**src/rtl/lamp_ramp_ctrl.sv**
```systemverilog
`default_nettype none
// ============================================================================
// Module   : lamp_ramp_ctrl
// Purpose  : Brightness sequencer for the lamp-state decoder. Accepts target
//            levels from a manual panel and from the automatic light-sensor
//            path, arbitrates them (manual has priority and takes ownership
//            while its level is non-zero), and walks active_lights one level
//            per step tick toward the winning target.
// Optional : MOTION_TIMEOUT_EN - when defined, an automatically lit lamp that
//            holds its level with no motion pulse for TIMEOUT_STEPS step ticks
//            is ramped back down to 0. When undefined, motion is ignored.
// Ports    :
//   clk            in   1  system clock, rising edge
//   rst_n          in   1  asynchronous active-low reset
//   man_valid      in   1  manual request valid
//   man_level      in   4  manual target level
//   man_ready      out  1  always 1; manual request accepted when valid
//   auto_valid     in   1  automatic request valid
//   auto_level     in   4  automatic target level
//   auto_ready     out  1  !man_valid; auto accepted when valid & ready
//   motion         in   1  occupancy pulse (timeout feature only)
//   active_lights  out  4  current level driven to the lamp-state decoder
//   busy           out  1  high while the current level differs from target
//   mode           out  1  0 = auto owns target, 1 = manual owns target
// Parameters :
//   STEP_CYCLES    clock cycles per ramp step (>= 1)
//   TIMEOUT_STEPS  motionless step ticks before auto lamps turn off (>= 1)
// Revision : 1.0 - initial release
// ============================================================================
module lamp_ramp_ctrl #(
  parameter int unsigned STEP_CYCLES   = 4,
  parameter int unsigned TIMEOUT_STEPS = 16
) (
  input  logic       clk,
  input  logic       rst_n,
  input  logic       man_valid,
  input  logic [3:0] man_level,
  output logic       man_ready,
  input  logic       auto_valid,
  input  logic [3:0] auto_level,
  output logic       auto_ready,
  input  logic       motion,
  output logic [3:0] active_lights,
  output logic       busy,
  output logic       mode
);

  localparam int unsigned c_pre_w = (STEP_CYCLES > 1) ? $clog2(STEP_CYCLES) : 1;
  localparam logic [c_pre_w-1:0] c_pre_last = c_pre_w'(STEP_CYCLES - 1);

  typedef enum logic [1:0] {
    ST_IDLE = 2'd0,
    ST_RAMP = 2'd1,
    ST_HOLD = 2'd2
  } state_t;

  // --------------------------------------------------------------------------
  // State registers
  // --------------------------------------------------------------------------
  state_t               state_q,         state_d;
  logic [3:0]           active_lights_q, active_lights_d;
  logic [3:0]           target_q,        target_d;
  logic                 mode_q,          mode_d;
  logic [c_pre_w-1:0]   prescaler_q,     prescaler_d;

  // --------------------------------------------------------------------------
  // Handshake and arbitration
  // --------------------------------------------------------------------------
  logic       man_acc;
  logic       auto_acc;
  logic       acc_upd;      // an accept that is allowed to write the target
  logic [3:0] acc_target;
  logic       acc_mode;
  logic       tgt_changed;  // accept that actually moves the target
  logic       wrap;
  logic       step_tick;
  logic       timeout_hit;

  assign man_ready  = 1'b1;
  assign auto_ready = ~man_valid;

  always_comb begin
    man_acc    = man_valid;
    auto_acc   = auto_valid & ~man_valid;
    acc_upd    = 1'b0;
    acc_target = target_q;
    acc_mode   = mode_q;
    if (man_acc) begin
      acc_upd    = 1'b1;
      acc_target = man_level;
      // A manual zero hands ownership back to the automatic path.
      acc_mode   = (man_level != 4'd0);
    end else if (auto_acc && !mode_q) begin
      acc_upd    = 1'b1;
      acc_target = auto_level;
    end
    // In manual mode an auto accept still completes the handshake but is
    // dropped, so it never reaches acc_upd.
    tgt_changed = acc_upd && (acc_target != target_q);
    wrap        = (prescaler_q == c_pre_last);
    // A target-changing accept restarts the prescaler, so the wrap that would
    // have happened in the same cycle is cancelled; the first step then lands
    // exactly STEP_CYCLES cycles after the accept.
    step_tick   = wrap && !tgt_changed;
  end

  // --------------------------------------------------------------------------
  // Optional motion timeout
  // --------------------------------------------------------------------------
`ifdef MOTION_TIMEOUT_EN
  localparam int unsigned c_idle_w = (TIMEOUT_STEPS > 1) ? $clog2(TIMEOUT_STEPS + 1) : 1;
  localparam logic [c_idle_w-1:0] c_idle_last = c_idle_w'(TIMEOUT_STEPS - 1);

  logic [c_idle_w-1:0] idle_cnt_q, idle_cnt_d;

  always_comb begin
    idle_cnt_d  = '0;
    timeout_hit = 1'b0;
    // Counting only happens while an auto-owned lamp sits at a lit level;
    // everywhere else the counter is pinned at zero.
    if (!mode_q && (state_q == ST_HOLD)) begin
      if (motion) begin
        idle_cnt_d = '0;
      end else if (step_tick) begin
        if (idle_cnt_q == c_idle_last) begin
          timeout_hit = 1'b1;
          idle_cnt_d  = '0;
        end else begin
          idle_cnt_d = idle_cnt_q + 1'b1;
        end
      end else begin
        idle_cnt_d = idle_cnt_q;
      end
    end
    if (auto_acc) begin
      idle_cnt_d = '0;
    end
  end

  always_ff @(posedge clk or negedge rst_n) begin
    if (!rst_n) begin
      idle_cnt_q <= '0;
    end else begin
      idle_cnt_q <= idle_cnt_d;
    end
  end
`else
  // Auto lamps hold their level until the next request; motion is unused.
  logic unused_motion;
  assign unused_motion = motion;
  assign timeout_hit   = 1'b0;
`endif

  // --------------------------------------------------------------------------
  // Target, mode, prescaler and level datapath
  // --------------------------------------------------------------------------
  always_comb begin
    target_d = target_q;
    mode_d   = mode_q;
    if (timeout_hit) begin
      target_d = 4'd0;
    end
    // A fresh request in the same cycle takes precedence over the timeout.
    if (acc_upd) begin
      target_d = acc_target;
      mode_d   = acc_mode;
    end

    if (tgt_changed || wrap) begin
      prescaler_d = '0;
    end else begin
      prescaler_d = prescaler_q + 1'b1;
    end

    // One level per tick toward the target that was in force before this
    // edge; the comparison guards keep the level from ever wrapping.
    active_lights_d = active_lights_q;
    if (step_tick) begin
      if (active_lights_q < target_q) begin
        active_lights_d = active_lights_q + 4'd1;
      end else if (active_lights_q > target_q) begin
        active_lights_d = active_lights_q - 4'd1;
      end
    end
  end

  // --------------------------------------------------------------------------
  // State machine: state is a pure function of the next level and target
  // --------------------------------------------------------------------------
  always_comb begin
    state_d = state_q;
    if (active_lights_d != target_d) begin
      state_d = ST_RAMP;
    end else if (target_d == 4'd0) begin
      state_d = ST_IDLE;
    end else begin
      state_d = ST_HOLD;
    end
  end

  always_ff @(posedge clk or negedge rst_n) begin
    if (!rst_n) begin
      state_q         <= ST_IDLE;
      active_lights_q <= 4'd0;
      target_q        <= 4'd0;
      mode_q          <= 1'b0;
      prescaler_q     <= '0;
    end else begin
      state_q         <= state_d;
      active_lights_q <= active_lights_d;
      target_q        <= target_d;
      mode_q          <= mode_d;
      prescaler_q     <= prescaler_d;
    end
  end

  // --------------------------------------------------------------------------
  // Outputs
  // --------------------------------------------------------------------------
  assign active_lights = active_lights_q;
  assign busy          = (state_q == ST_RAMP);
  assign mode          = mode_q;

endmodule
`default_nettype wire
```
**config.mk**
```make
export PLATFORM = ihp-sg13g2
export DESIGN_NAME = lamp_ramp_ctrl
export DESIGN_NICKNAME = d
export VERILOG_FILES = /design/src/rtl/lamp_ramp_ctrl.sv
export SDC_FILE = /design/constraint.sdc
export NUM_CORES = 1
export LEC_CHECK = 0
export BUFFER_PORTS_ARGS = -buffer_cell sg13g2_buf_1
export CAP_MARGIN = 20
export CORE_AREA = 22 22 85 88
export CTS_BUF_LIST = sg13g2_buf_8 sg13g2_buf_16
export DETAILED_ROUTE_END_ITERATION = 7
export DIE_AREA = 0 0 107 110
export PLACE_DENSITY = 0.68
export SYNTH_ARGS = -nofsm -noshare
export SYNTH_HDL_FRONTEND = slang
export SYNTH_SLANG_ARGS = --single-unit
```
**constraint.sdc**
```tcl
create_clock -name clk -period 4.6 [get_ports clk]
set_clock_uncertainty 0.2 [all_clocks]
set_input_delay 0.92 -clock clk [delete_from_list [all_inputs] [get_ports clk]]
set_output_delay 0.92 -clock clk [all_outputs]
set_load 0.02 [all_outputs]
```
**ihp-sg13g2_excerpts/config.mk**
```make
# From ihp-sg13g2/config.mk (excerpt)
# The design's config.mk overrides what is set with ?=.
export DONT_USE_CELLS += \
sg13g2_lgcp_1 \
sg13g2_sighold \
sg13g2_slgcp_1 \
sg13g2_dfrbp_2
export IO_PLACER_V ?= Metal2
export IO_PLACER_H ?= Metal3
export CORE_MARGIN ?= 17.5
export PLACE_DENSITY ?= 0.65
export MIN_ROUTING_LAYER    ?= Metal2
export MAX_ROUTING_LAYER    ?= Metal5
```
**ihp-sg13g2_excerpts/tech.lef**
```lef
# From ihp-sg13g2/lef/sg13g2_tech.lef (excerpt)
LAYER Metal1
  TYPE ROUTING ;
  DIRECTION HORIZONTAL ;
  PITCH 0.42 ;
  WIDTH 0.16 ;
END Metal1
LAYER Metal2
  TYPE ROUTING ;
  DIRECTION VERTICAL ;
  PITCH 0.48 ;
  WIDTH 0.20 ;
END Metal2
LAYER Metal3
  TYPE ROUTING ;
  DIRECTION HORIZONTAL ;
  PITCH 0.42 ;
  WIDTH 0.20 ;
END Metal3
LAYER Metal4
  TYPE ROUTING ;
  DIRECTION VERTICAL ;
  PITCH 0.48 ;
  WIDTH 0.20 ;
END Metal4
LAYER Metal5
  TYPE ROUTING ;
  DIRECTION HORIZONTAL ;
  PITCH 0.42 ;
  WIDTH 0.20 ;
END Metal5
# From ihp-sg13g2/lef/sg13g2_stdcell.lef (excerpt)
SITE CoreSite
  CLASS CORE ;
  SIZE 0.48 BY 3.78 ;
END CoreSite
```
**ihp-sg13g2_excerpts/setRC.tcl**
```tcl
# From ihp-sg13g2/setRC.tcl (excerpt)
# kohm/um and pF/um, for estimates until the routed wires are extracted.
set_layer_rc -layer Metal2 -resistance 2.53519E-03 -capacitance 1.69121E-04
set_layer_rc -layer Metal3 -resistance 1.54329E-03 -capacitance 1.82832E-04
set_layer_rc -layer Metal4 -resistance 6.31424E-04 -capacitance 1.66454E-04
set_layer_rc -layer Metal5 -resistance 6.84051E-04 -capacitance 8.57431E-05
set_wire_rc -signal -resistance 2.07259E-03 -capacitance 1.73072E-04
set_wire_rc -clock -resistance 2.48603E-03 -capacitance 1.44812E-04
```
**ihp-sg13g2_excerpts/cells.lib**
```liberty
/* Excerpt of the cell library that the flow read, with its values unchanged. Cells: for some kinds
   of gate, the type with the most total area after synthesis. It also covers part of the worst
   setup path after layout. Some of that path's arcs have their delay table, with only the index
   points near the path's slews and loads. Of an arc's conditions, only those that set its delay on
   the path are kept. The other tables are samples, cut to their first index points. Other cells,
   attributes and tables are omitted. */
/* ihp-sg13g2/lib/sg13g2_stdcell_typ_1p20V_25C.lib */
library (sg13g2_stdcell_typ_1p20V_25C) {
  delay_model : table_lookup;
  capacitive_load_unit (1,pf);
  leakage_power_unit : "1pW";
  time_unit : "1ns";
  voltage_unit : "1V";
  nom_temperature : 25;
  nom_voltage : 1.2;
  operating_conditions (sg13g2_stdcell_typ_1p20V_25C) {
    process : 1;
    temperature : 25;
    voltage : 1.2;
  }
  power_lut_template (POWER_7x7ds1) {
    variable_1 : input_transition_time;
    variable_2 : total_output_net_capacitance;
  }
  lu_table_template (TIMING_DELAY_7x7ds1) {
    variable_1 : input_net_transition;
    variable_2 : total_output_net_capacitance;
  }
  power_lut_template (passive_POWER_7x1ds1) {
    variable_1 : input_transition_time;
  }
  cell (sg13g2_a221oi_1) {
    area : 14.5152;
    pin (Y) {
      direction : "output";
      function : "!((A1*A2)+(B1*B2)+C1)";
      timing () {
        related_pin : "A2";
        timing_sense : negative_unate;
        timing_type : combinational;
        when : "(A1 * B1 * !B2 * !C1)";
        cell_rise (TIMING_DELAY_7x7ds1) {
          index_1 ("0.0966, 0.174");
          index_2 ("0.0234, 0.039");
          values ( \
            "0.349803, 0.48724", \
            "0.373222, 0.510878" \
          );
        }
      }
    }
    pin (A1) {
      direction : "input";
      capacitance : 0.00296655;
      rise_capacitance : 0.00294125;
      fall_capacitance : 0.00299185;
    }
    pin (A2) {
      direction : "input";
      capacitance : 0.00300247;
      rise_capacitance : 0.00305076;
      fall_capacitance : 0.00295419;
    }
    pin (B1) {
      direction : "input";
      capacitance : 0.00292453;
      rise_capacitance : 0.00291621;
      fall_capacitance : 0.00293285;
    }
    pin (B2) {
      direction : "input";
      capacitance : 0.00302059;
      rise_capacitance : 0.00308525;
      fall_capacitance : 0.00295594;
    }
    pin (C1) {
      direction : "input";
      capacitance : 0.0028559;
      rise_capacitance : 0.00293337;
      fall_capacitance : 0.00277843;
    }
  }
  cell (sg13g2_buf_1) {
    area : 7.2576;
    pin (X) {
      direction : "output";
      function : "A";
      timing () {
        related_pin : "A";
        timing_sense : positive_unate;
        timing_type : combinational;
        cell_rise (TIMING_DELAY_7x7ds1) {
          index_1 ("0.0186, 0.0966, 0.174");
          index_2 ("0.001, 0.0234");
          values ( \
            "0.0497009, 0.115315", \
            "0.0829743, 0.149228", \
            "0.103788, 0.170779" \
          );
        }
      }
    }
    pin (A) {
      direction : "input";
      capacitance : 0.00226339;
      rise_capacitance : 0.00229273;
      fall_capacitance : 0.00223405;
    }
  }
  cell (sg13g2_dfrbpq_1) {
    area : 48.9888;
    cell_leakage_power : 510.516;
    pin (Q) {
      direction : "output";
      function : "IQ";
    }
    pin (CLK) {
      direction : "input";
      capacitance : 0.00276968;
      rise_capacitance : 0.00296935;
      fall_capacitance : 0.00253673;
      internal_power () {
        rise_power (passive_POWER_7x1ds1) {
          index_1 ("0.0186, 0.0966, 0.174");
          values ( \
            "0.0110468, 0.0106605, 0.0106869" \
          );
        }
      }
    }
    pin (D) {
      direction : "input";
      capacitance : 0.00141962;
      rise_capacitance : 0.00140953;
      fall_capacitance : 0.00142972;
    }
    pin (RESET_B) {
      direction : "input";
      capacitance : 0.00508666;
      rise_capacitance : 0.00509659;
      fall_capacitance : 0.00507838;
    }
    ff (IQ,IQN) {
      clear : "RESET_B'";
      clocked_on : "CLK";
      next_state : "D";
    }
  }
  cell (sg13g2_mux2_1) {
    area : 18.144;
    cell_leakage_power : 246.339;
    pin (X) {
      direction : "output";
      function : "(!S*A0)+(S*A1)";
    }
    pin (A0) {
      direction : "input";
      capacitance : 0.00278055;
      rise_capacitance : 0.00282301;
      fall_capacitance : 0.00273808;
    }
    pin (A1) {
      direction : "input";
      capacitance : 0.00288461;
      rise_capacitance : 0.0029269;
      fall_capacitance : 0.00284232;
    }
    pin (S) {
      direction : "input";
      capacitance : 0.00505031;
      rise_capacitance : 0.00509659;
      fall_capacitance : 0.00500403;
    }
  }
  cell (sg13g2_nand4_1) {
    area : 10.8864;
    pin (Y) {
      direction : "output";
      function : "!(A*B*C*D)";
      timing () {
        related_pin : "D";
        timing_sense : negative_unate;
        timing_type : combinational;
        cell_fall (TIMING_DELAY_7x7ds1) {
          index_1 ("0.0966, 0.174");
          index_2 ("0.001, 0.0234");
          values ( \
            "0.108794, 0.289985", \
            "0.1265, 0.313436" \
          );
        }
      }
    }
    pin (A) {
      direction : "input";
      capacitance : 0.00287103;
      rise_capacitance : 0.00290247;
      fall_capacitance : 0.00283958;
    }
    pin (B) {
      direction : "input";
      capacitance : 0.00301034;
      rise_capacitance : 0.00310698;
      fall_capacitance : 0.00291369;
    }
    pin (C) {
      direction : "input";
      capacitance : 0.00302907;
      rise_capacitance : 0.00313842;
      fall_capacitance : 0.00291972;
    }
    pin (D) {
      direction : "input";
      capacitance : 0.00299934;
      rise_capacitance : 0.00312127;
      fall_capacitance : 0.00287742;
    }
  }
  cell (sg13g2_nor2_1) {
    area : 7.2576;
    cell_leakage_power : 82.9235;
    pin (Y) {
      direction : "output";
      function : "!(A+B)";
    }
    pin (A) {
      direction : "input";
      capacitance : 0.00304068;
      rise_capacitance : 0.00301218;
      fall_capacitance : 0.00306918;
    }
    pin (B) {
      direction : "input";
      capacitance : 0.00291906;
      rise_capacitance : 0.00299277;
      fall_capacitance : 0.00284534;
    }
  }
  cell (sg13g2_nor2b_2) {
    area : 12.7008;
    pin (Y) {
      direction : "output";
      function : "!(A+!B_N)";
      timing () {
        related_pin : "B_N";
        timing_sense : positive_unate;
        timing_type : combinational;
        cell_rise (TIMING_DELAY_7x7ds1) {
          index_1 ("0.174, 0.3294, 0.6408, 1.263");
          index_2 ("0.001, 0.0468");
          values ( \
            "0.14183, 0.278166", \
            "0.178896, 0.316831", \
            "0.230183, 0.372619", \
            "0.299348, 0.451771" \
          );
        }
      }
    }
    pin (A) {
      direction : "input";
      capacitance : 0.00567165;
      rise_capacitance : 0.00582798;
      fall_capacitance : 0.00551533;
    }
    pin (B_N) {
      direction : "input";
      capacitance : 0.00268047;
      rise_capacitance : 0.00272502;
      fall_capacitance : 0.00263592;
    }
  }
  cell (sg13g2_o21ai_1) {
    area : 9.072;
    pin (Y) {
      direction : "output";
      function : "!((A1+A2)*B1)";
      timing () {
        related_pin : "A2";
        timing_sense : negative_unate;
        timing_type : combinational;
        cell_fall (TIMING_DELAY_7x7ds1) {
          index_1 ("0.0186, 0.0966");
          index_2 ("0.001, 0.0234");
          values ( \
            "0.0393224, 0.133673", \
            "0.0625656, 0.168741" \
          );
        }
      }
    }
    pin (A1) {
      direction : "input";
      capacitance : 0.00337155;
      rise_capacitance : 0.00346418;
      fall_capacitance : 0.00327892;
    }
    pin (A2) {
      direction : "input";
      capacitance : 0.0033406;
      rise_capacitance : 0.00352754;
      fall_capacitance : 0.00315366;
    }
    pin (B1) {
      direction : "input";
      capacitance : 0.00320963;
      rise_capacitance : 0.00329962;
      fall_capacitance : 0.00311964;
    }
  }
  cell (sg13g2_xnor2_1) {
    area : 14.5152;
    cell_leakage_power : 194.767;
    pin (Y) {
      direction : "output";
      function : "!(A^B)";
      timing () {
        related_pin : "B";
        timing_sense : positive_unate;
        timing_type : combinational;
        when : "A";
        cell_rise (TIMING_DELAY_7x7ds1) {
          index_1 ("0.0186, 0.0966, 0.174");
          index_2 ("0.001, 0.0234");
          values ( \
            "0.0680719, 0.134896", \
            "0.100331, 0.168662", \
            "0.121679, 0.190904" \
          );
        }
      }
      internal_power () {
        related_pin : "B";
        rise_power (POWER_7x7ds1) {
          index_1 ("0.0186, 0.0966, 0.174");
          index_2 ("0.001, 0.0234");
          values ( \
            "0.00795466, 0.0079216", \
            "0.00761747, 0.00777512", \
            "0.00762305, 0.00778906" \
          );
        }
      }
    }
    pin (A) {
      direction : "input";
      capacitance : 0.00562179;
      rise_capacitance : 0.00565498;
      fall_capacitance : 0.0055886;
    }
    pin (B) {
      direction : "input";
      capacitance : 0.00508831;
      rise_capacitance : 0.00510961;
      fall_capacitance : 0.00506701;
    }
  }
}
```
# Use of the excerpt's cells after synthesis
[synth_cell_usage]
columns = ["cell_type", "count", "total_area_um2"]
rows = [
  ["dfrbpq_1", 13, 636.9],
  ["xnor2_1", 15, 217.7],
  ["mux2_1", 7, 127.0],
  ["nor2_1", 11, 79.8],
  ["nand4_1", 5, 54.4],
  ["o21ai_1", 6, 54.4],
  ["a221oi_1", 2, 29.0],
  ["nor2b_2", 2, 25.4],
  ["buf_1", 2, 14.5],
  ["other types (19)", 54, 542.4],
  ["total", 117, 1781.6],
]

# Slew, load and delay along the final worst setup path
# Loads are pin plus wire capacitance. Wire resistance can move a delay away from a plain table lookup.
[layout_path_start]
kind = "input -> register"
input_arrival_ns = 0.9200
[layout_path_arcs]
columns = ["cell_type", "pins", "edge_in_out", "input_wire_delay_ns", "input_slew_ns", "fanout", "output_load_pF", "cell_delay_ns"]
rows = [
  ["buf_1", "A to X", "rise to rise", 0.0000, 0.0001, 3, 0.0175, 0.0899],
  ["xnor2_1", "B to Y", "rise to rise", 0.0002, 0.0785, 1, 0.0075, 0.1126],
  ["nand4_1", "D to Y", "rise to fall", 0.0001, 0.1022, 2, 0.0080, 0.1664],
  ["a221oi_1", "A2 to Y", "fall to rise", 0.0001, 0.1246, 8, 0.0367, 0.4755],
  ["nor2b_2", "B_N to Y", "rise to rise", 0.0005, 0.5065, 3, 0.0200, 0.2661],
  ["xnor2_1", "B to Y", "rise to rise", 0.0004, 0.1078, 1, 0.0047, 0.1147],
  ["o21ai_1", "A2 to Y", "rise to fall", 0.0000, 0.0805, 1, 0.0109, 0.1033],
  ["nor4_2", "D to Y", "fall to rise", 0.0002, 0.0936, 2, 0.0083, 0.1302],
  ["nor2b_1", "B_N to Y", "rise to rise", 0.0000, 0.1344, 1, 0.0036, 0.1314],
]
[layout_path_end]
arrival_ns = 2.5117
t_required_ns = 4.4028
path_slack_ns = 1.8910

==> results.rst <==
.. list-table::
   :header-rows: 1

   * - Metric
     - Value
   * - Status
     - completed
   * - Total gr overflow
     - 0
   * - Area of the die
     - about 0.012 mm²
   * - Total wire length after detailed routing
     - around 3600 µm
   * - Post-CTS resize count
     - 0
   * - Final setup fails
     - 0
   * - Die X-Extent
     - 107 µm
   * - Placed Instances
     - 135
   * - CTS tree
     - built
   * - Number of antenna violations at the first check in global routing
     - 0
   * - Actual slew at the worst max-slew pin
     - ~0.51 ns
   * - Max_slew headroom
     - between 70% and 80%
   * - Die Span Y
     - roughly 110 µm
   * - Synthesis-stage register bit count
     - 13
   * - Share of the yosys chip area belonging to registers
     - between 30% and 40%
   * - Via count of the first global-routing pass
     - ~900
   * - Final critical-path share of the clock period
     - 58.9%
   * - Worst Path Buf+Inv
     - 1
   * - Core region area
     - 0.00404 mm²
   * - Worst reg2reg path depth
     - 8
   * - Most frequent cell on the critical path
     - sg13g2_xnor2_1
   * - Power density relative to cell area
     - approximately 230 mW/mm²
   * - Routability Congestion
     - approximately 0.53
   * - Post-synthesis average cell area
     - between 15 and 20 µm²
   * - Post-CTS setup buffers
     - 0
   * - Worst stage delay on the critical path
     - roughly 0.48 ns
   * - Number of hold-slack violations in the final timing report
     - 0
   * - Initial drt markers
     - about 110
   * - Startpoint of the worst setup timing path
     - man_level[2]
   * - Register clock-pin slew on the reported worst setup and hold paths
     - roughly 0.03 ns
   * - DRC errors left
     - 0
   * - Cell at the root of the clock tree
     - sg13g2_buf_8
   * - Leak Pwr
     - 134 nW
   * - Count of port buffers added during placement
     - 18
   * - Endpoint of the worst hold-timing path
     - prescaler_q[0]
   * - Source of the worst hold timing path
     - prescaler_q[0]
   * - Clk sinks
     - 13
   * - Number of levels the H-tree was split into
     - 1
   * - Number of buffers on the longest clock path
     - 2
   * - R2r setup slk
     - around 2.5 ns
   * - Net count after synthesis
     - 130
   * - Count of boundary I/O pins
     - 21
   * - Data arrival at the endpoint of the critical path
     - ~2.5 ns
   * - Reg2reg start
     - target_q[2]
   * - Number of iterations in the first detailed-routing pass
     - 4
   * - Total half-perimeter wirelength after legalization and detailed placement
     - approximately 2900 µm
   * - Share of final-layout standard cells stronger than drive strength 1
     - roughly 4.3%
   * - # hold bufs at CTS
     - 0
   * - Class of the most critical hold timing path
     - reg2reg
   * - Wire length of the first global-routing pass
     - approximately 5800 µm
   * - Count of maximum capacitance violations
     - 0
   * - Reg2Reg Capture Point
     - state_q[1]
   * - Critical path endpoint category
     - flop
   * - Max-fanout violation count
     - 0
   * - Detailed-route wire length per cell
     - between 20 and 30 µm
   * - Setup CP Type
     - in2reg
   * - List of cells traversed by the critical path
     - buf_1 -> xnor2_1 -> nand4_1 -> a221oi_1 -> nor2b_2 -> xnor2_1 -> o21ai_1 -> nor4_2 -> nor2b_1
   * - Core Rows
     - 17
   * - Number of tapcells
     - 0
   * - # fillers
     - about 260
   * - Via count
     - about 920
   * - Upper clock frequency limit
     - between 0.3 and 0.4 GHz
   * - Final setup TNS
     - 0 ns
   * - Worst hold path stage count
     - 1
   * - Cell with the largest stage delay on the worst path
     - sg13g2_a221oi_1
   * - CP Depth
     - 9
   * - GR Util All Layers
     - 4.44%
   * - Maximum fanout count along the critical path
     - 8
   * - Category of cells accounting for the largest share of critical-path delay
     - simple AND/OR/NAND/NOR gates
   * - Library cells used by synthesis
     - 28
   * - Cell area after synthesis
     - about 0.0018 mm²
   * - Final Critical Period
     - 2.71 ns
   * - Critical path launch point type
     - input port
   * - Clock latency of the later-clocked register in the worst-skew pair
     - approximately 0.13 ns
   * - Ys Warns
     - 1
   * - DR vias/cell
     - ~6.6
   * - Largest net degree at the start of global routing
     - 9
   * - Maximum ir drop on the vdd rail
     - 1.37 mV
   * - Diodes inserted
     - 0
   * - Initial core utilization
     - between 40% and 50%
   * - Unrepaired setup endpoints after global routing
     - false
   * - Final Instance Count excl. Fillers
     - ~140
   * - Nets
     - about 150
   * - Max-slew violations
     - 0
   * - CP required
     - around 4.4 ns
   * - Number of nets with antenna violations after detailed routing
     - 0
   * - Area growth from synthesis to final layout
     - 10.5%
   * - Number of buffers created by CTS
     - 3
   * - Cell count after synthesis
     - about 120
-- report_power, final --
part           internal [mW]  switching (mW)  total [mW]
Combinational         0.0709          0.0939       0.165
Clock                 0.0488          0.0270      0.0759
Sequential             0.188          0.0192       0.207
-- registers in the layout, summed over array words and instances (netlist names) --
| name | count |
|---|---|
| mode | 1 |
| active_lights | 4 |
| state_q | 2 |
| target_q | 4 |
| prescaler_q | 2 |
-- logic make-up (layout without fill, tap and decap cells) --
group,after synthesis,in the layout,share of synthesized area [%]
AO/OA/AOI/OAI,19,19,11.4
XOR/XNOR,17,17,13.9
buffers and inverters,10,32,4.68
flip-flops,13,13,35.7
multiplexers,7,7,7.13
other,1,1,0.407
AND/OR/NAND/NOR,50,50,26.8
-- final cells by class --
| cell class | instances | area [µm²] | share of cell area [%] |
|---|---|---|---|
| clock buffers | 3 | 70.8 | 3.59 |
| clock inverters | 1 | 5.44 | 0.276 |
| inverters | 5 | 27.2 | 1.38 |
| multi-input cells | 93 | 1050 | 53.5 |
| flip-flops and latches | 13 | 637 | 32.4 |
| tie cells | 1 | 7.26 | 0.369 |
| repair buffers | 23 | 167 | 8.48 |
-- worst max path at each step --
stage,slack [ns],endpoint
floorplan,2.29,state_q[1]
global placement,1.87,state_q[1]
detailed placement,1.77,state_q[1]
CTS,1.90,state_q[1]
global route,1.74,state_q[1]
finish,1.89,state_q[1]
-- synth_stat cells --
library cell	count	share of area (%)
sg13g2_a221oi_1	2	1.6
sg13g2_nand4_1	5	3.1
sg13g2_xor2_1	2	1.6
sg13g2_nor2b_2	2	1.4
sg13g2_a21o_1	4	2.9
sg13g2_nor4_2	1	1.2
sg13g2_mux2_1	7	7.1
sg13g2_inv_1	5	1.5
sg13g2_dfrbpq_1	13	36
sg13g2_tiehi	1	0.41
sg13g2_nand2_1	4	1.6
sg13g2_and2_1	4	2.0
sg13g2_and4_1	2	1.6
sg13g2_nor3_1	2	1.0
sg13g2_buf_2	2	1.0
sg13g2_a22oi_1	3	1.8
sg13g2_a21oi_1	4	2.0
sg13g2_nand2b_1	7	3.6
sg13g2_nand3_1	1	0.51
sg13g2_nor2b_1	7	3.6
sg13g2_and3_1	1	0.71
sg13g2_nor2_1	11	4.5
sg13g2_o21ai_1	6	3.1
sg13g2_xnor2_1	15	12
sg13g2_buf_8	1	1.3
sg13g2_nor4_1	2	1.2
sg13g2_or3_1	1	0.71
sg13g2_buf_1	2	0.81
-- routing by layer --
metal   up-vias  wire, µm  global-route usage [%]
Metal1      456         -                       -
Metal2      432      1810                    11.4
Metal3       27      1620                    6.82
Metal4        0       148                       0
Metal5        -         0                       0
-- stage by stage --
step | utilization [%] | cell area [µm²] | total power, mW | hold WS, ns | setup slack, ns
floorplan | - | 1780 | 0.328 | 0.0688 | 2.29
global placement | 46.8 | 1890 | 0.365 | 0.0896 | 1.87
detailed placement | 46.8 | 1890 | 0.372 | 0.0951 | 1.77
CTS | 48.7 | 1970 | 0.450 | 0.104 | 1.90
global route | 48.7 | 1970 | 0.474 | 0.118 | 1.74
finish | 48.7 | 1970 | 0.448 | 0.102 | 1.89
-- cells in the final DEF, fill, tap and decap left out, types with 5 or more instances in the layout --
cell type	count
sg13g2_nor2b_1	7
sg13g2_buf_1	23
sg13g2_dfrbpq_1	13
sg13g2_xnor2_1	15
sg13g2_inv_1	6
sg13g2_nand2b_1	7
sg13g2_nor2_1	11
sg13g2_nand4_1	5
sg13g2_mux2_1	7
sg13g2_o21ai_1	6
Power figures use the tool's default switching activity.
